The PDK used here is ASAP7 with modified .lib files: the timing, capacitance and power values were changed, while the .lef, .gds and wire RC files are unchanged. All results below are for the modified .lib, and differ from what the original PDK gives.

===== src/rtl/keypad_scan_ctrl_pkg.sv =====
// Shared types for the keypad scanner: debounce FSM states, frame
// classification and key-code width helper.
package keypad_scan_ctrl_pkg;

  typedef enum logic [1:0] {
    IDLE       = 2'd0,
    PRESS_DB   = 2'd1,
    HELD       = 2'd2,
    RELEASE_DB = 2'd3
  } scan_state_e;

  typedef enum logic [1:0] {
    FC_NONE   = 2'd0,
    FC_SINGLE = 2'd1,
    FC_MULTI  = 2'd2
  } frame_cls_e;

  // Width of a key code able to address n_keys keys (at least 1 bit).
  function automatic int key_width(input int n_keys);
    return (n_keys <= 2) ? 1 : $clog2(n_keys);
  endfunction

endpackage


===== src/rtl/keypad_frame_acc.sv =====
// Per-frame accumulation of row samples: tracks how many keys were seen
// (saturating at 2) and the first pressed key in row-major order. The
// frame result is presented combinationally on the frame-end tick so it
// already includes the last row's sample.
module keypad_frame_acc
  import keypad_scan_ctrl_pkg::*;
#(
  parameter int N_ROWS = 4,
  parameter int N_COLS = 4,
  parameter int KEY_W  = key_width(N_ROWS * N_COLS),
  parameter int ROW_W  = $clog2(N_ROWS)
) (
  input  logic              clk,
  input  logic              rst,
  input  logic              i_sample,
  input  logic [ROW_W-1:0]  i_row,
  input  logic [N_COLS-1:0] i_col,
  output logic              o_frame_end,
  output frame_cls_e        o_cls,
  output logic [KEY_W-1:0]  o_key,
  output logic              o_key_op
);

  localparam int COL_W = $clog2(N_COLS);

  logic [1:0]       r_cnt;
  logic [KEY_W-1:0] r_key;
  logic             r_op;

  logic [1:0]       w_row_cnt;
  logic [COL_W-1:0] w_first_col;
  logic [KEY_W-1:0] w_row_key;
  logic             w_row_op;
  logic [2:0]       w_sum;
  logic [1:0]       w_cnt;
  logic [KEY_W-1:0] w_key;
  logic             w_op;

  // Count pressed columns in this row and find the lowest one.
  always_comb begin
    w_row_cnt   = 2'd0;
    w_first_col = '0;
    for (int unsigned c = 0; c < N_COLS; c++) begin
      if (i_col[c]) begin
        if (w_row_cnt == 2'd0) w_first_col = COL_W'(c);
        if (w_row_cnt != 2'd2) w_row_cnt = w_row_cnt + 2'd1;
      end
    end
    w_row_key = KEY_W'(int'(i_row) * N_COLS + int'(w_first_col));
    w_row_op  = (w_first_col == COL_W'(N_COLS - 1));
  end

  // Merge this row into the running frame state; earlier rows win the first-key slot.
  always_comb begin
    w_key = r_key;
    w_op  = r_op;
    if ((r_cnt == 2'd0) && (w_row_cnt != 2'd0)) begin
      w_key = w_row_key;
      w_op  = w_row_op;
    end
    w_sum = {1'b0, r_cnt} + {1'b0, w_row_cnt};
    w_cnt = (w_sum >= 3'd2) ? 2'd2 : w_sum[1:0];

    o_frame_end = i_sample && (i_row == ROW_W'(N_ROWS - 1));
    o_key       = w_key;
    o_key_op    = w_op;
    case (w_cnt)
      2'd0:    o_cls = FC_NONE;
      2'd1:    o_cls = FC_SINGLE;
      default: o_cls = FC_MULTI;
    endcase
  end

  // Hold the accumulation between ticks; start fresh after each frame end.
  always_ff @(posedge clk) begin
    if (rst) begin
      r_cnt <= '0;
      r_key <= '0;
      r_op  <= 1'b0;
    end else if (i_sample) begin
      if (o_frame_end) begin
        r_cnt <= '0;
        r_key <= '0;
        r_op  <= 1'b0;
      end else begin
        r_cnt <= w_cnt;
        r_key <= w_key;
        r_op  <= w_op;
      end
    end
  end

endmodule


===== src/rtl/keypad_scan_ctrl.sv =====
// Matrix keypad scanner: row sweep, column synchroniser, frame-level
// debounce with ghost-key rejection and a one-deep key event buffer.
module keypad_scan_ctrl
  import keypad_scan_ctrl_pkg::*;
#(
  parameter int  N_ROWS         = 4,
  parameter int  N_COLS         = 4,
  parameter int  SCAN_DIV       = 50000,
  parameter int  DEBOUNCE_SCANS = 8,
  localparam int KEY_W          = key_width(N_ROWS * N_COLS)
) (
  input  logic              clk,
  input  logic              rst,
  input  logic [N_COLS-1:0] col,
  output logic [N_ROWS-1:0] fil,
  output logic [KEY_W-1:0]  key_code,
  output logic              key_op,
  output logic              key_valid,
  input  logic              key_ready,
  output logic              overrun
);

  localparam int TICK_W = $clog2(SCAN_DIV);
  localparam int ROW_W  = $clog2(N_ROWS);
  localparam int STAB_W = $clog2(DEBOUNCE_SCANS + 1);
  localparam logic [STAB_W-1:0] DB_MAX = STAB_W'(DEBOUNCE_SCANS);

  logic [N_COLS-1:0] r_col_s1, r_col_s2;
  logic [TICK_W-1:0] r_tick;
  logic [ROW_W-1:0]  r_row;
  logic [N_ROWS-1:0] r_fil;
  scan_state_e       r_state;
  logic [KEY_W-1:0]  r_cand;
  logic              r_cand_op;
  logic [STAB_W-1:0] r_stab;
  logic              r_valid;
  logic [KEY_W-1:0]  r_code;
  logic              r_op;
  logic              r_ovr;

  logic              w_tick;
  logic              w_frame_end;
  frame_cls_e        w_cls;
  logic [KEY_W-1:0]  w_key;
  logic              w_key_op;
  scan_state_e       w_state_nx;
  logic [KEY_W-1:0]  w_cand_nx;
  logic              w_cand_op_nx;
  logic [STAB_W-1:0] w_stab_nx;
  logic [STAB_W-1:0] w_stab_inc;
  logic              w_event;

  assign w_tick    = (r_tick == TICK_W'(SCAN_DIV - 1));
  assign fil       = r_fil;
  assign key_code  = r_code;
  assign key_op    = r_op;
  assign key_valid = r_valid;
  assign overrun   = r_ovr;

  // Two-flop synchroniser for the asynchronous column inputs.
  always_ff @(posedge clk) begin
    if (rst) begin
      r_col_s1 <= '0;
      r_col_s2 <= '0;
    end else begin
      r_col_s1 <= col;
      r_col_s2 <= r_col_s1;
    end
  end

  // Tick divider and row sweep; fil is kept as a one-hot copy of the row index.
  always_ff @(posedge clk) begin
    if (rst) begin
      r_tick <= '0;
      r_row  <= '0;
      r_fil  <= N_ROWS'(1);
    end else if (w_tick) begin
      r_tick <= '0;
      if (r_row == ROW_W'(N_ROWS - 1)) begin
        r_row <= '0;
        r_fil <= N_ROWS'(1);
      end else begin
        r_row <= r_row + 1'b1;
        r_fil <= r_fil << 1;
      end
    end else begin
      r_tick <= r_tick + 1'b1;
    end
  end

  keypad_frame_acc #(
    .N_ROWS (N_ROWS),
    .N_COLS (N_COLS),
    .KEY_W  (KEY_W),
    .ROW_W  (ROW_W)
  ) u_frame_acc (
    .clk         (clk),
    .rst         (rst),
    .i_sample    (w_tick),
    .i_row       (r_row),
    .i_col       (r_col_s2),
    .o_frame_end (w_frame_end),
    .o_cls       (w_cls),
    .o_key       (w_key),
    .o_key_op    (w_key_op)
  );

  // Debounce FSM state register.
  always_ff @(posedge clk) begin
    if (rst) begin
      r_state   <= IDLE;
      r_cand    <= '0;
      r_cand_op <= 1'b0;
      r_stab    <= '0;
    end else begin
      r_state   <= w_state_nx;
      r_cand    <= w_cand_nx;
      r_cand_op <= w_cand_op_nx;
      r_stab    <= w_stab_nx;
    end
  end

  // Debounce next-state logic, evaluated once per frame; w_event marks an accepted press.
  always_comb begin
    w_state_nx   = r_state;
    w_cand_nx    = r_cand;
    w_cand_op_nx = r_cand_op;
    w_stab_nx    = r_stab;
    w_event      = 1'b0;
    w_stab_inc   = (r_stab == DB_MAX) ? r_stab : r_stab + 1'b1;
    if (w_frame_end) begin
      case (r_state)
        IDLE: begin
          if (w_cls == FC_SINGLE) begin
            w_cand_nx    = w_key;
            w_cand_op_nx = w_key_op;
            w_stab_nx    = STAB_W'(1);
            if (DEBOUNCE_SCANS == 1) begin
              w_event    = 1'b1;
              w_state_nx = HELD;
            end else begin
              w_state_nx = PRESS_DB;
            end
          end
        end
        PRESS_DB: begin
          if ((w_cls == FC_SINGLE) && (w_key == r_cand)) begin
            w_stab_nx = w_stab_inc;
            if (w_stab_inc == DB_MAX) begin
              w_event    = 1'b1;
              w_state_nx = HELD;
            end
          end else if (w_cls == FC_SINGLE) begin
            w_cand_nx    = w_key;
            w_cand_op_nx = w_key_op;
            w_stab_nx    = STAB_W'(1);
          end else begin
            w_state_nx = IDLE;
          end
        end
        HELD: begin
          if (w_cls == FC_NONE) begin
            w_stab_nx  = STAB_W'(1);
            w_state_nx = (DEBOUNCE_SCANS == 1) ? IDLE : RELEASE_DB;
          end
        end
        RELEASE_DB: begin
          if (w_cls == FC_NONE) begin
            w_stab_nx = w_stab_inc;
            if (w_stab_inc == DB_MAX) w_state_nx = IDLE;
          end else begin
            w_state_nx = HELD;
          end
        end
        default: w_state_nx = IDLE;
      endcase
    end
  end

  // One-deep event buffer: a same-cycle handshake frees the slot for the new event.
  always_ff @(posedge clk) begin
    if (rst) begin
      r_valid <= 1'b0;
      r_code  <= '0;
      r_op    <= 1'b0;
      r_ovr   <= 1'b0;
    end else if (w_event) begin
      if (!r_valid || key_ready) begin
        r_valid <= 1'b1;
        r_code  <= w_cand_nx;
        r_op    <= w_cand_op_nx;
      end else begin
        r_ovr <= 1'b1;
      end
    end else if (r_valid && key_ready) begin
      r_valid <= 1'b0;
    end
  end

endmodule

===== config.mk =====
export PLATFORM = asap7
export DESIGN_NAME = keypad_scan_ctrl
export DESIGN_NICKNAME = d
export VERILOG_FILES = /design/src/rtl/keypad_scan_ctrl_pkg.sv /design/src/rtl/keypad_frame_acc.sv /design/src/rtl/keypad_scan_ctrl.sv
export SDC_FILE = /design/constraint.sdc
export NUM_CORES = 1
export LEC_CHECK = 0
export BC_NLDM_LIB_FILES = /design/modified/asap7sc7p5t_AO_RVT_FF_nldm_211120.lib /design/modified/asap7sc7p5t_INVBUF_RVT_FF_nldm_220122.lib /design/modified/asap7sc7p5t_OA_RVT_FF_nldm_211120.lib /design/modified/asap7sc7p5t_SIMPLE_RVT_FF_nldm_211120.lib /design/modified/asap7sc7p5t_SEQ_RVT_FF_nldm_220123.lib
export CORE_MARGIN = 1
export CORE_UTILIZATION = 65
export CORNER = BC
export CTS_BUF_LIST = BUFx4_ASAP7_75t_R BUFx8_ASAP7_75t_R BUFx16f_ASAP7_75t_R
export DETAILED_ROUTE_END_ITERATION = 12
export DONT_BUFFER_PORTS = 1
export GPL_TIMING_DRIVEN = 1
export PLACE_DENSITY = 0.84
export SLEW_MARGIN = 10
export SYNTH_ARGS = -nofsm -noshare
export SYNTH_HDL_FRONTEND = slang
export SYNTH_HIERARCHICAL = 1
export SYNTH_MINIMUM_KEEP_SIZE = 0
export SYNTH_SLANG_ARGS = --single-unit

===== constraint.sdc =====
# times in ps, capacitances in fF
create_clock -name clk -period 400 [get_ports clk]
set_clock_uncertainty 15 [all_clocks]
set_input_delay 60 -clock clk [delete_from_list [all_inputs] [get_ports clk]]
set_output_delay 60 -clock clk [all_outputs]
set_load 1 [all_outputs]

===== asap7_excerpts/config.mk =====
# Some lines of asap7/config.mk
# The design's config.mk overrides what is set with ?=.
export DONT_USE_CELLS          = *x1p*_ASAP7* *xp*_ASAP7*
export DONT_USE_CELLS          += SDF* ICG*
export MIN_ROUTING_LAYER       ?= M2
export MIN_CLK_ROUTING_LAYER   ?= M4
export MAX_ROUTING_LAYER       ?= M7

===== asap7_excerpts/tech.lef =====
# Some lines of asap7/lef/asap7_tech_1x_201209.lef
LAYER M2
  TYPE ROUTING ;
  DIRECTION HORIZONTAL ;
  WIDTH 0.018 ;
  PITCH 0.045 0.036 ;
END M2
LAYER M3
  TYPE ROUTING ;
  DIRECTION VERTICAL ;
  PITCH 0.036 ;
  WIDTH 0.018 ;
END M3
LAYER M4
  TYPE ROUTING ;
  DIRECTION HORIZONTAL ;
  PITCH 0.048 ;
  WIDTH 0.024 ;
END M4
LAYER M5
  TYPE ROUTING ;
  DIRECTION VERTICAL ;
  PITCH 0.048 ;
  WIDTH 0.024 ;
END M5
LAYER M6
  TYPE ROUTING ;
  DIRECTION HORIZONTAL ;
  PITCH 0.064 ;
  WIDTH 0.032 ;
END M6
LAYER M7
  TYPE ROUTING ;
  DIRECTION VERTICAL ;
  PITCH 0.064 ;
  WIDTH 0.032 ;
  TYPE ROUTING ;
  DIRECTION VERTICAL ;
END M7
# Some lines of asap7/lef/asap7sc7p5t_28_R_1x_220121a.lef
SITE asap7sc7p5t
  CLASS CORE ;
  SIZE 0.054 BY 0.270 ;
END asap7sc7p5t

===== asap7_excerpts/setRC.tcl =====
# Some lines of asap7/setRC.tcl
# Resistance in kohm and capacitance in fF, per um of wire. Final timing uses extracted values instead.
set_layer_rc -layer M2 -resistance 4.62311E-02 -capacitance 1.84542E-01
set_layer_rc -layer M3 -resistance 3.63251E-02 -capacitance 1.53955E-01
set_layer_rc -layer M4 -resistance 2.03083E-02 -capacitance 1.89434E-01
set_layer_rc -layer M5 -resistance 1.93005E-02 -capacitance 1.71593E-01
set_layer_rc -layer M6 -resistance 1.18619E-02 -capacitance 1.76146E-01
set_layer_rc -layer M7 -resistance 1.25311E-02 -capacitance 1.47030E-01
set_wire_rc -signal -resistance 3.23151E-02 -capacitance 1.73323E-01
set_wire_rc -clock -resistance 5.13971E-02 -capacitance 1.44549E-01

===== asap7_excerpts/modified/cells.lib =====
/* Modified .lib (not the original ASAP7 values) */
/* Excerpt of the modified library that the flow read. Cells: for some kinds of gate, the type with
   the most instances after synthesis. It also covers part of the worst setup path after layout.
   Delay tables are given for some arcs of that path, cut to the rows and columns near its slews and
   loads. Where several tables fit an arc's edges, the slowest sets its delay; tables that set no
   delay on this path are left out. Further tables are examples, with their first few index points
   only. Units and nominal conditions, the same in each file, are given once. Other cells,
   attributes and tables are omitted. */
/* /design/modified/asap7sc7p5t_AO_RVT_FF_nldm_211120.lib (modified) */
library (asap7sc7p5t_AO_RVT_FF_nldm_211120) {
  delay_model : table_lookup;
  capacitive_load_unit (1,ff);
  leakage_power_unit : "1pW";
  time_unit : "1ps";
  voltage_unit : "1V";
  nom_voltage : 0.77;
  lu_table_template (delay_template_7x7_x1) {
    variable_1 : input_net_transition;
    variable_2 : total_output_net_capacitance;
  }
  cell (AO21x1_ASAP7_75t_R) {
    area : 0.08748;
    leakage_power () {
      value : 205.038;
    }
    pin (Y) {
      direction : output;
      function : "(A1 * A2) + (B)";
      max_capacitance : 46.08;
      timing () {
        related_pin : "B";
        timing_sense : positive_unate;
        timing_type : combinational;
        when : "(!A1 * A2)";
        cell_rise (delay_template_7x7_x1) {
          index_1 ("10, 20");
          index_2 ("1.44, 2.88, 5.76");
          values ( \
            "7.94489, 10.1851, 14.5321", \
            "9.17899, 11.4416, 15.8018" \
          );
        }
      }
    }
    pin (A1) {
      direction : input;
      capacitance : 0.458806;
    }
    pin (A2) {
      direction : input;
      capacitance : 0.469288;
    }
    pin (B) {
      direction : input;
      capacitance : 0.469503;
    }
  }
}
/* /design/modified/asap7sc7p5t_INVBUF_RVT_FF_nldm_220122.lib (modified) */
library (asap7sc7p5t_INVBUF_RVT_FF_nldm_211120) {
  lu_table_template (delay_template_7x7_x1) {
    variable_1 : input_net_transition;
    variable_2 : total_output_net_capacitance;
  }
  cell (BUFx2_ASAP7_75t_R) {
    area : 0.0729;
    leakage_power () {
      value : 202.66;
    }
    pin (Y) {
      direction : output;
      function : "A";
      max_capacitance : 92.16;
      timing () {
        related_pin : "A";
        timing_sense : positive_unate;
        timing_type : combinational;
        cell_rise (delay_template_7x7_x1) {
          index_1 ("5, 10, 20");
          index_2 ("1.44, 2.88, 5.76");
          values ( \
            "13.603, 16.0545, 20.4017", \
            "15.2375, 17.6828, 22.0326", \
            "18.1342, 20.5642, 24.903" \
          );
        }
      }
    }
    pin (A) {
      direction : input;
      capacitance : 0.519338;
    }
  }
  cell (INVx1_ASAP7_75t_R) {
    area : 0.04374;
    leakage_power () {
      value : 70.451;
    }
    pin (Y) {
      direction : output;
      function : "!A";
      max_capacitance : 46.08;
      timing () {
        related_pin : "A";
        timing_sense : negative_unate;
        timing_type : combinational;
        cell_fall (delay_template_7x7_x1) {
          index_1 ("5, 10, 20");
          index_2 ("2.88, 5.76, 11.52");
          values ( \
            "6.81054, 11.4794, 20.7936", \
            "7.95879, 12.5822, 21.879", \
            "10.0512, 14.8744, 24.1048" \
          );
        }
      }
    }
    pin (A) {
      direction : input;
      capacitance : 0.574321;
    }
  }
}
/* /design/modified/asap7sc7p5t_OA_RVT_FF_nldm_211120.lib (modified) */
library (asap7sc7p5t_OA_RVT_FF_nldm_211120) {
  lu_table_template (delay_template_7x7_x1) {
    variable_1 : input_net_transition;
    variable_2 : total_output_net_capacitance;
  }
  cell (OA211x2_ASAP7_75t_R) {
    area : 0.11664;
    pin (Y) {
      direction : output;
      function : "(A1 * B * C) + (A2 * B * C)";
      max_capacitance : 92.16;
      timing () {
        related_pin : "B";
        timing_sense : positive_unate;
        timing_type : combinational;
        when : "(A1 * A2 * C)";
        cell_fall (delay_template_7x7_x1) {
          index_1 ("5, 10");
          index_2 ("1.44, 2.88");
          values ( \
            "17.6439, 19.6304", \
            "18.7366, 20.7208" \
          );
        }
      }
    }
    pin (A1) {
      direction : input;
      capacitance : 0.400463;
    }
    pin (A2) {
      direction : input;
      capacitance : 0.42211;
    }
    pin (B) {
      direction : input;
      capacitance : 0.323393;
    }
    pin (C) {
      direction : input;
      capacitance : 0.330973;
    }
  }
  cell (OAI21x1_ASAP7_75t_R) {
    area : 0.11664;
    leakage_power () {
      value : 125.457;
    }
    pin (Y) {
      direction : output;
      function : "(!A1 * !A2) + (!B)";
      max_capacitance : 46.08;
    }
    pin (A1) {
      direction : input;
      capacitance : 0.917015;
    }
    pin (A2) {
      direction : input;
      capacitance : 0.798401;
    }
    pin (B) {
      direction : input;
      capacitance : 1.02038;
    }
  }
}
/* /design/modified/asap7sc7p5t_SIMPLE_RVT_FF_nldm_211120.lib (modified) */
library (asap7sc7p5t_SIMPLE_RVT_FF_nldm_250407) {
  lu_table_template (delay_template_7x7) {
    variable_1 : input_net_transition;
    variable_2 : total_output_net_capacitance;
  }
  power_lut_template (power_template_7x7) {
    variable_1 : input_transition_time;
    variable_2 : total_output_net_capacitance;
  }
  cell (AND3x1_ASAP7_75t_R) {
    area : 0.08748;
    cell_leakage_power : 98.6579;
    leakage_power () {
      value : 98.6579;
    }
    pin (Y) {
      direction : output;
      function : "(A * B * C)";
      max_capacitance : 46.08;
      timing () {
        related_pin : "B";
        timing_sense : positive_unate;
        timing_type : combinational;
        cell_rise (delay_template_7x7) {
          index_1 ("10, 20");
          index_2 ("0.72, 1.44, 2.88, 5.76, 11.52, 23.04");
          values ( \
            "11.8715, 13.6115, 16.5952, 21.9566, 32.1757, 52.4087", \
            "13.1181, 14.8678, 17.8575, 23.2168, 33.4516, 53.6868" \
          );
        }
      }
      internal_power () {
        related_pin : "C";
        rise_power (power_template_7x7) {
          index_1 ("5, 10");
          index_2 ("0.72, 1.44, 2.88");
          values ( \
            "0.329534, 0.338483, 0.349282", \
            "0.319817, 0.328669, 0.339502" \
          );
        }
      }
    }
    pin (A) {
      direction : input;
      capacitance : 0.54879;
    }
    pin (B) {
      direction : input;
      capacitance : 0.514455;
    }
    pin (C) {
      direction : input;
      capacitance : 0.54215;
    }
  }
  cell (MAJx2_ASAP7_75t_R) {
    area : 0.13122;
    cell_leakage_power : 287.271;
    leakage_power () {
      value : 287.271;
    }
    pin (Y) {
      direction : output;
      function : "(A * B) + (A * C) + (B * C)";
      max_capacitance : 92.16;
      timing () {
        related_pin : "A";
        timing_sense : positive_unate;
        timing_type : combinational;
        cell_rise (delay_template_7x7) {
          index_1 ("5, 10, 20");
          index_2 ("1.44, 2.88");
          values ( \
            "16.5783, 19.1432", \
            "18.0192, 20.5801", \
            "20.8694, 23.4227" \
          );
        }
      }
    }
    pin (A) {
      direction : input;
      capacitance : 0.435659;
    }
    pin (B) {
      direction : input;
      capacitance : 0.825462;
    }
    pin (C) {
      direction : input;
      capacitance : 0.71086;
    }
  }
  cell (NAND2x1_ASAP7_75t_R) {
    area : 0.08748;
    cell_leakage_power : 163.571;
    leakage_power () {
      value : 163.571;
    }
    pin (Y) {
      direction : output;
      function : "(!A) + (!B)";
      max_capacitance : 46.08;
      timing () {
        related_pin : "B";
        timing_sense : negative_unate;
        timing_type : combinational;
        cell_fall (delay_template_7x7) {
          index_1 ("10, 20, 40, 80");
          index_2 ("0.72, 1.44");
          values ( \
            "4.53666, 5.8742", \
            "5.49432, 7.26983", \
            "6.58011, 8.96287", \
            "7.65945, 10.7377" \
          );
        }
      }
      internal_power () {
        related_pin : "B";
        rise_power (power_template_7x7) {
          index_1 ("5, 10");
          index_2 ("0.72, 1.44, 2.88");
          values ( \
            "0.357409, 0.390764, 0.421282", \
            "0.325978, 0.354917, 0.388576" \
          );
        }
      }
    }
    pin (A) {
      direction : input;
      capacitance : 0.722917;
    }
    pin (B) {
      direction : input;
      capacitance : 0.723969;
    }
  }
  cell (NOR2x1_ASAP7_75t_R) {
    area : 0.08748;
    cell_leakage_power : 83.9474;
    leakage_power () {
      value : 83.9474;
    }
    pin (Y) {
      direction : output;
      function : "(!A * !B)";
      max_capacitance : 46.08;
      timing () {
        related_pin : "B";
        timing_sense : negative_unate;
        timing_type : combinational;
        cell_rise (delay_template_7x7) {
          index_1 ("10, 20");
          index_2 ("0.72, 1.44");
          values ( \
            "7.49777, 9.6187", \
            "9.30113, 12.1405" \
          );
        }
      }
    }
    pin (A) {
      direction : input;
      capacitance : 0.947813;
    }
    pin (B) {
      direction : input;
      capacitance : 0.960645;
    }
  }
  cell (OR2x2_ASAP7_75t_R) {
    area : 0.08748;
    cell_leakage_power : 241.366;
    leakage_power () {
      value : 241.366;
    }
    pin (Y) {
      direction : output;
      function : "(A) + (B)";
      max_capacitance : 92.16;
    }
    pin (A) {
      direction : input;
      capacitance : 0.447813;
    }
    pin (B) {
      direction : input;
      capacitance : 0.446193;
    }
  }
  cell (OR4x1_ASAP7_75t_R) {
    area : 0.10206;
    pin (Y) {
      direction : output;
      function : "(A) + (B) + (C) + (D)";
      max_capacitance : 46.08;
      timing () {
        related_pin : "C";
        timing_sense : positive_unate;
        timing_type : combinational;
        cell_fall (delay_template_7x7) {
          index_1 ("10, 20, 40");
          index_2 ("1.44, 2.88");
          values ( \
            "18.7028, 21.7641", \
            "19.849, 22.9105", \
            "21.8533, 24.9531" \
          );
        }
      }
    }
    pin (A) {
      direction : input;
      capacitance : 0.512405;
    }
    pin (B) {
      direction : input;
      capacitance : 0.478643;
    }
    pin (C) {
      direction : input;
      capacitance : 0.477621;
    }
    pin (D) {
      direction : input;
      capacitance : 0.491746;
    }
  }
  cell (XOR2x2_ASAP7_75t_R) {
    area : 0.16038;
    cell_leakage_power : 291.782;
    leakage_power () {
      value : 291.782;
    }
    pin (Y) {
      direction : output;
      function : "(A * !B) + (!A * B)";
      max_capacitance : 92.16;
      timing () {
        related_pin : "B";
        timing_sense : non_unate;
        timing_type : combinational;
        cell_rise (delay_template_7x7) {
          index_1 ("10, 20");
          index_2 ("1.44, 2.88");
          values ( \
            "19.5519, 21.5737", \
            "21.8313, 23.8513" \
          );
        }
      }
    }
    pin (A) {
      direction : input;
      capacitance : 0.796661;
    }
    pin (B) {
      direction : input;
      capacitance : 0.865392;
    }
  }
}
/* /design/modified/asap7sc7p5t_SEQ_RVT_FF_nldm_220123.lib (modified) */
library (asap7sc7p5t_SEQ_RVT_FF_nldm_220123) {
  lu_table_template (delay_template_7x7) {
    variable_1 : input_net_transition;
    variable_2 : total_output_net_capacitance;
  }
  power_lut_template (passive_power_template_7x1) {
    variable_1 : input_transition_time;
  }
  cell (DFFHQNx1_ASAP7_75t_R) {
    area : 0.2916;
    leakage_power () {
      value : 238.103;
    }
    pin (QN) {
      direction : output;
      function : "IQN";
      max_capacitance : 46.08;
      timing () {
        related_pin : "CLK";
        timing_sense : non_unate;
        timing_type : rising_edge;
        cell_rise (delay_template_7x7) {
          index_1 ("5, 10, 20, 40");
          index_2 ("0.72, 1.44");
          values ( \
            "21.9407, 24.106", \
            "22.9631, 25.1025", \
            "24.6296, 26.7963", \
            "27.0384, 29.209" \
          );
        }
      }
    }
    pin (CLK) {
      direction : input;
      capacitance : 0.354967;
      internal_power () {
        when : "(!D * !QN)";
        fall_power (passive_power_template_7x1) {
          index_1 ("5, 10, 20");
          values ( \
            "0.744537, 0.738527, 0.733178" \
          );
        }
      }
    }
    pin (D) {
      direction : input;
      capacitance : 0.422518;
    }
    ff (IQN,IQNN) {
      clocked_on : "CLK";
      next_state : "!D";
    }
  }
}

(results with the modified .lib)
# --- Cells and area after synthesis, for the excerpt's cell types ---
synth_cell_usage:
  columns: ["cell_type", "count", "total_area_um2"]
  rows:
  - ["DFFHQNx1", 55, 16.038]
  - ["INVx1", 48, 2.100]
  - ["NAND2x1", 32, 2.799]
  - ["AND3x1", 27, 2.362]
  - ["NOR2x1", 16, 1.400]
  - ["AO21x1", 15, 1.312]
  - ["OR2x2", 13, 1.137]
  - ["OAI21x1", 9, 1.050]
  - ["BUFx2", 9, 0.656]
  - ["OA211x2", 8, 0.933]
  - ["OR4x1", 5, 0.510]
  - ["XOR2x2", 4, 0.642]
  - ["MAJx2", 1, 0.131]
  - ["other types (22)", 87, 10.206]
  - ["total", 329, 41.276]

# --- Worst setup path after layout, arc by arc ---
# Loads are pin plus wire capacitance. Wire resistance can move a delay away from a plain table lookup.
layout_launch:
  path_type: "register to register"
  launch_clk_at_ps: 43.7
layout_path_arcs:
  columns: ["cell_type", "arc", "edge_in_out", "wire_delay_in_ps", "in_slew_ps", "load_cap_fF", "cell_delay_ps", "t_out_ps"]
  rows:
  - ["DFFHQNx1", "CLK->QN", "rise->rise", 0.0, 19.8, 0.69, 24.5, 68.2]
  - ["INVx1", "A->Y", "rise->fall", 0.1, 7.9, 4.59, 9.9, 78.2]
  - ["OR4x1", "C->Y", "fall->fall", 0.5, 18.1, 1.58, 19.9, 98.5]
  - ["AND3x1", "C->Y", "fall->fall", 0.1, 9.5, 4.59, 14.8, 113.4]
  - ["NOR2x1", "B->Y", "fall->rise", 0.5, 17.7, 0.52, 8.1, 122.0]
  - ["AO21x1", "B->Y", "rise->rise", 0.0, 10.2, 2.86, 10.1, 132.2]
  - ["XOR2x2", "B->Y", "rise->rise", 0.2, 11.7, 0.66, 18.8, 151.2]
  - ["AND4x2", "D->Y", "rise->rise", 0.1, 5.2, 3.13, 20.0, 171.3]
  - ["AND3x1", "B->Y", "rise->rise", 0.3, 11.8, 1.99, 14.9, 186.5]
  - ["AND3x1", "B->Y", "rise->rise", 0.1, 11.2, 6.60, 23.1, 209.7]
  - ["NAND2x1", "B->Y", "rise->fall", 0.8, 30.2, 0.39, 5.1, 215.6]
  - ["OA211x2", "B->Y", "fall->fall", 0.0, 6.7, 0.48, 16.7, 232.3]
layout_path_end:
  t_arrival_ps: 232.4
  required_time_ps: 428.4
  path_slack_ps: 196.0

(results with the modified .lib)
==> flow_summary.ini <==
[grt]
grt_max_degree = 19
overflow = 0
grtUsageTotal = 0.0770
grt_pass1_vias = 2424
grt_pass1_wl_um = 1010

[synthesis]
synth_area_leaders = DFFHQNx1 (39%), NAND2x1 (6.8%), AND3x1 (5.7%), INVx1 (5.1%), NOR2x1 (3.4%)
synthArstFlopShare = 0
synthDistinctLibCells = 35
syn_nets = 336
synth_area_leader_cell = DFFHQNx1
synth-seq-cells = 55
syn_inst = 329
synth_most_common_cell = DFFHQNx1
avgSynthCellArea_um2 = 0.125
synthDominantCellAreaShare = 0.389
ys_warn_count = 33
ys.flop_type = DFFHQNx1
synth_area_um2 = 41.3
ys_seq_area_frac = 0.389
synth_top_cells_by_count = DFFHQNx1 (55), INVx1 (48), NAND2x1 (32)

[placement]
gp_congestion = 0.545
portBuffers = 0
dp_hpwl_um = 427
dp_slack_ps = 196

[drt]
vias = 2568
via_per_inst = 6.70
routed_wl_um = 593
wire_per_inst_um = 1.55
drt_pass1_iterations = 3
drt_iter0_markers = 54
ant_nets = 0
drc = 0

[setup_path]
cp-startpoint = r_col_s2[2]$_SDFF_PP0_
critPathMaxFanout = 10
critical_path.endpoint_type = register
crit_type = reg -> reg
worstPathArrival_ps = 232
critPathLaunchType = register
reg2reg_from = r_col_s2[2]$_SDFF_PP0_
worstPathRequired_ps = 428
regToRegSetupSlack_ps = 196

[sta]
worst_pin_slew_ps = 74.1
finalHoldViolCount = 0
fin_crit_ps = 204
setup_viol = 0
tns_ps = 0
finalCritPeriodShare = 0.510
drv_slew = 0
rsz0062_at_grt = no
relSlewSlack = 0.768
setup_ws_ps = 196
max_freq_ghz = 4.90

[floorplanning]
rows = 29
core_area_um2 = 62.2
dieArea_um2 = 99.4
dieWidth_um = 9.97
ios = 18
die_y_um = 9.97
start_util = 0.664

[clock_network]
tritoncts = done
cts_buffers = 5
clockBufferDepth = 2
clk_latency_ps = 44
cts_root_buf = BUFx4
clk_pin_slew_ps = 20
cts_setup_buffers = 0
htreeDepth = 2
clock_sinks = 55

[power]
p_seq_frac = 0.625
power_density_nw_per_um2 = 8010
leakage_nw = 50.1
internal-power_mw = 0.275
irDropWorstVdd_mv = 2.20
p_sw_mw = 0.0673
p_total_mw = 0.342
power_frac_comb = 0.073
switching_share = 0.197
clkPwrFrac = 0.301

[run]
drv_cap = 0

[final_layout]
insertedDiodeCount = 0
multi_input_area_um2 = 21.4
nFillCells = 332
syn_to_final_growth_pct = 3.39
regArea_um2 = 16.0
fin_nets = 331
final_util = 0.687
drive_gt1_frac = 0.212

[min_path]
worstHoldStart = key_ready
min_path_type = in -> reg

[status]
outcome = completed
==> stage by stage <==
stage	instances	hold slack, ps	cell area, µm²
after floorplan	329	5.45	41.3
after global placement	369	6.08	41.2
after detailed placement	369	6.31	41.2
after CTS	383	2.31	42.7
after global routing	383	1.42	42.7
final	383	3.40	42.7
==> kinds of logic (layout without fill, tap and decap cells) <==
family	count (synthesis)	count (layout)	synth area share
XOR/XNOR	8	8	0.0314
flip-flops	55	55	0.389
AND/OR/NAND/NOR	139	139	0.316
AO/OA/AOI/OAI	60	60	0.167
buffers and inverters	66	62	0.0929
adder cells (fa/ha/maj)	1	1	0.00318
==> worst paths after layout <==
check                                  end  cells past startpoint
setup / recovery  key_code[2]$_SDFFE_PP0P_                     11
hold / removal      key_valid$_SDFFE_PP0P_                      2
setup reg to reg  key_code[2]$_SDFFE_PP0P_                     11
hold reg to reg        fil[3]$_SDFFE_PP0P_                      1
==> cell usage in the layout (no fill, tap or decap), types with 5 or more instances in the layout <==
cell / netlist / layout
DFFHQNx1: 55 / 55
OA211x2: 8 / 8
NOR2x1: 16 / 16
BUFx2: 9 / 6
AND4x1: 9 / 9
OR4x1: 5 / 5
OR2x2: 13 / 13
AND2x2: 11 / 11
INVx1: 48 / 48
BUFx4: 0 / 6
AO21x1: 15 / 15
OR3x1: 12 / 12
AND3x1: 27 / 27
AOI21x1: 8 / 8
OA21x2: 8 / 8
NAND2x1: 32 / 32
OAI21x1: 9 / 9
==> area by class of cell <==
cell class              instances  area share
inverters                      48      0.0492
repair buffers                  6      0.0102
clock inverters                 1     0.00171
flip-flops and latches         55       0.376
multi-input cells             208       0.502
clock buffers                   7      0.0219
well taps                      58      0.0396
==> power by group through the flow <==
| stage | sequential, mW | combinational, mW | clock [mW] |
|---|---|---|---|
| finish | 0.214 | 0.0250 | 0.103 |
| global route | 0.214 | 0.0264 | 0.109 |
| CTS | 0.214 | 0.0250 | 0.104 |
| detailed placement | 0.222 | 0.0229 | 0 |
| global placement | 0.222 | 0.0228 | 0 |
| floorplan | 0.222 | 0.0232 | 0 |
==> critical path, cell delays in order, from the launching register on <==
cell	delay [ps]
DFFHQNx1	24
INVx1	10
OR4x1	20
AND3x1	15
NOR2x1	8
AO21x1	10
XOR2x2	19
AND4x2	20
AND3x1	15
AND3x1	23
NAND2x1	5
OA211x2	17
==> registers in the layout, summed over array words and instances, names as in the netlist <==
register           flops
r_cand_op              1
r_stab                 4
u_frame_acc/r_cnt      2
key_op                 1
r_tick                16
key_code               4
fil                    4
u_frame_acc/r_key      4
r_cand                 4
r_state                2
r_row                  2
r_col_s1               4
u_frame_acc/r_op       1
r_col_s2               4
key_valid              1
overrun                1
==> repair_timing <==
item | 4_1_cts | 5_1_grt
hold buffers | 6 | 0
endpoints found under the hold margin | 15 | 0
resized for setup | 0 | 0
==> metal layers <==
layer,vias up,routed length [µm],track usage
M1,1086,-,-
M2,1380,231,0.156
M3,81,311,0.170
M4,21,28,0.0205
M5,0,21,0.0244
M6,0,0,0
M7,-,0,0
Note: power is estimated with default switching activity, not from simulation.
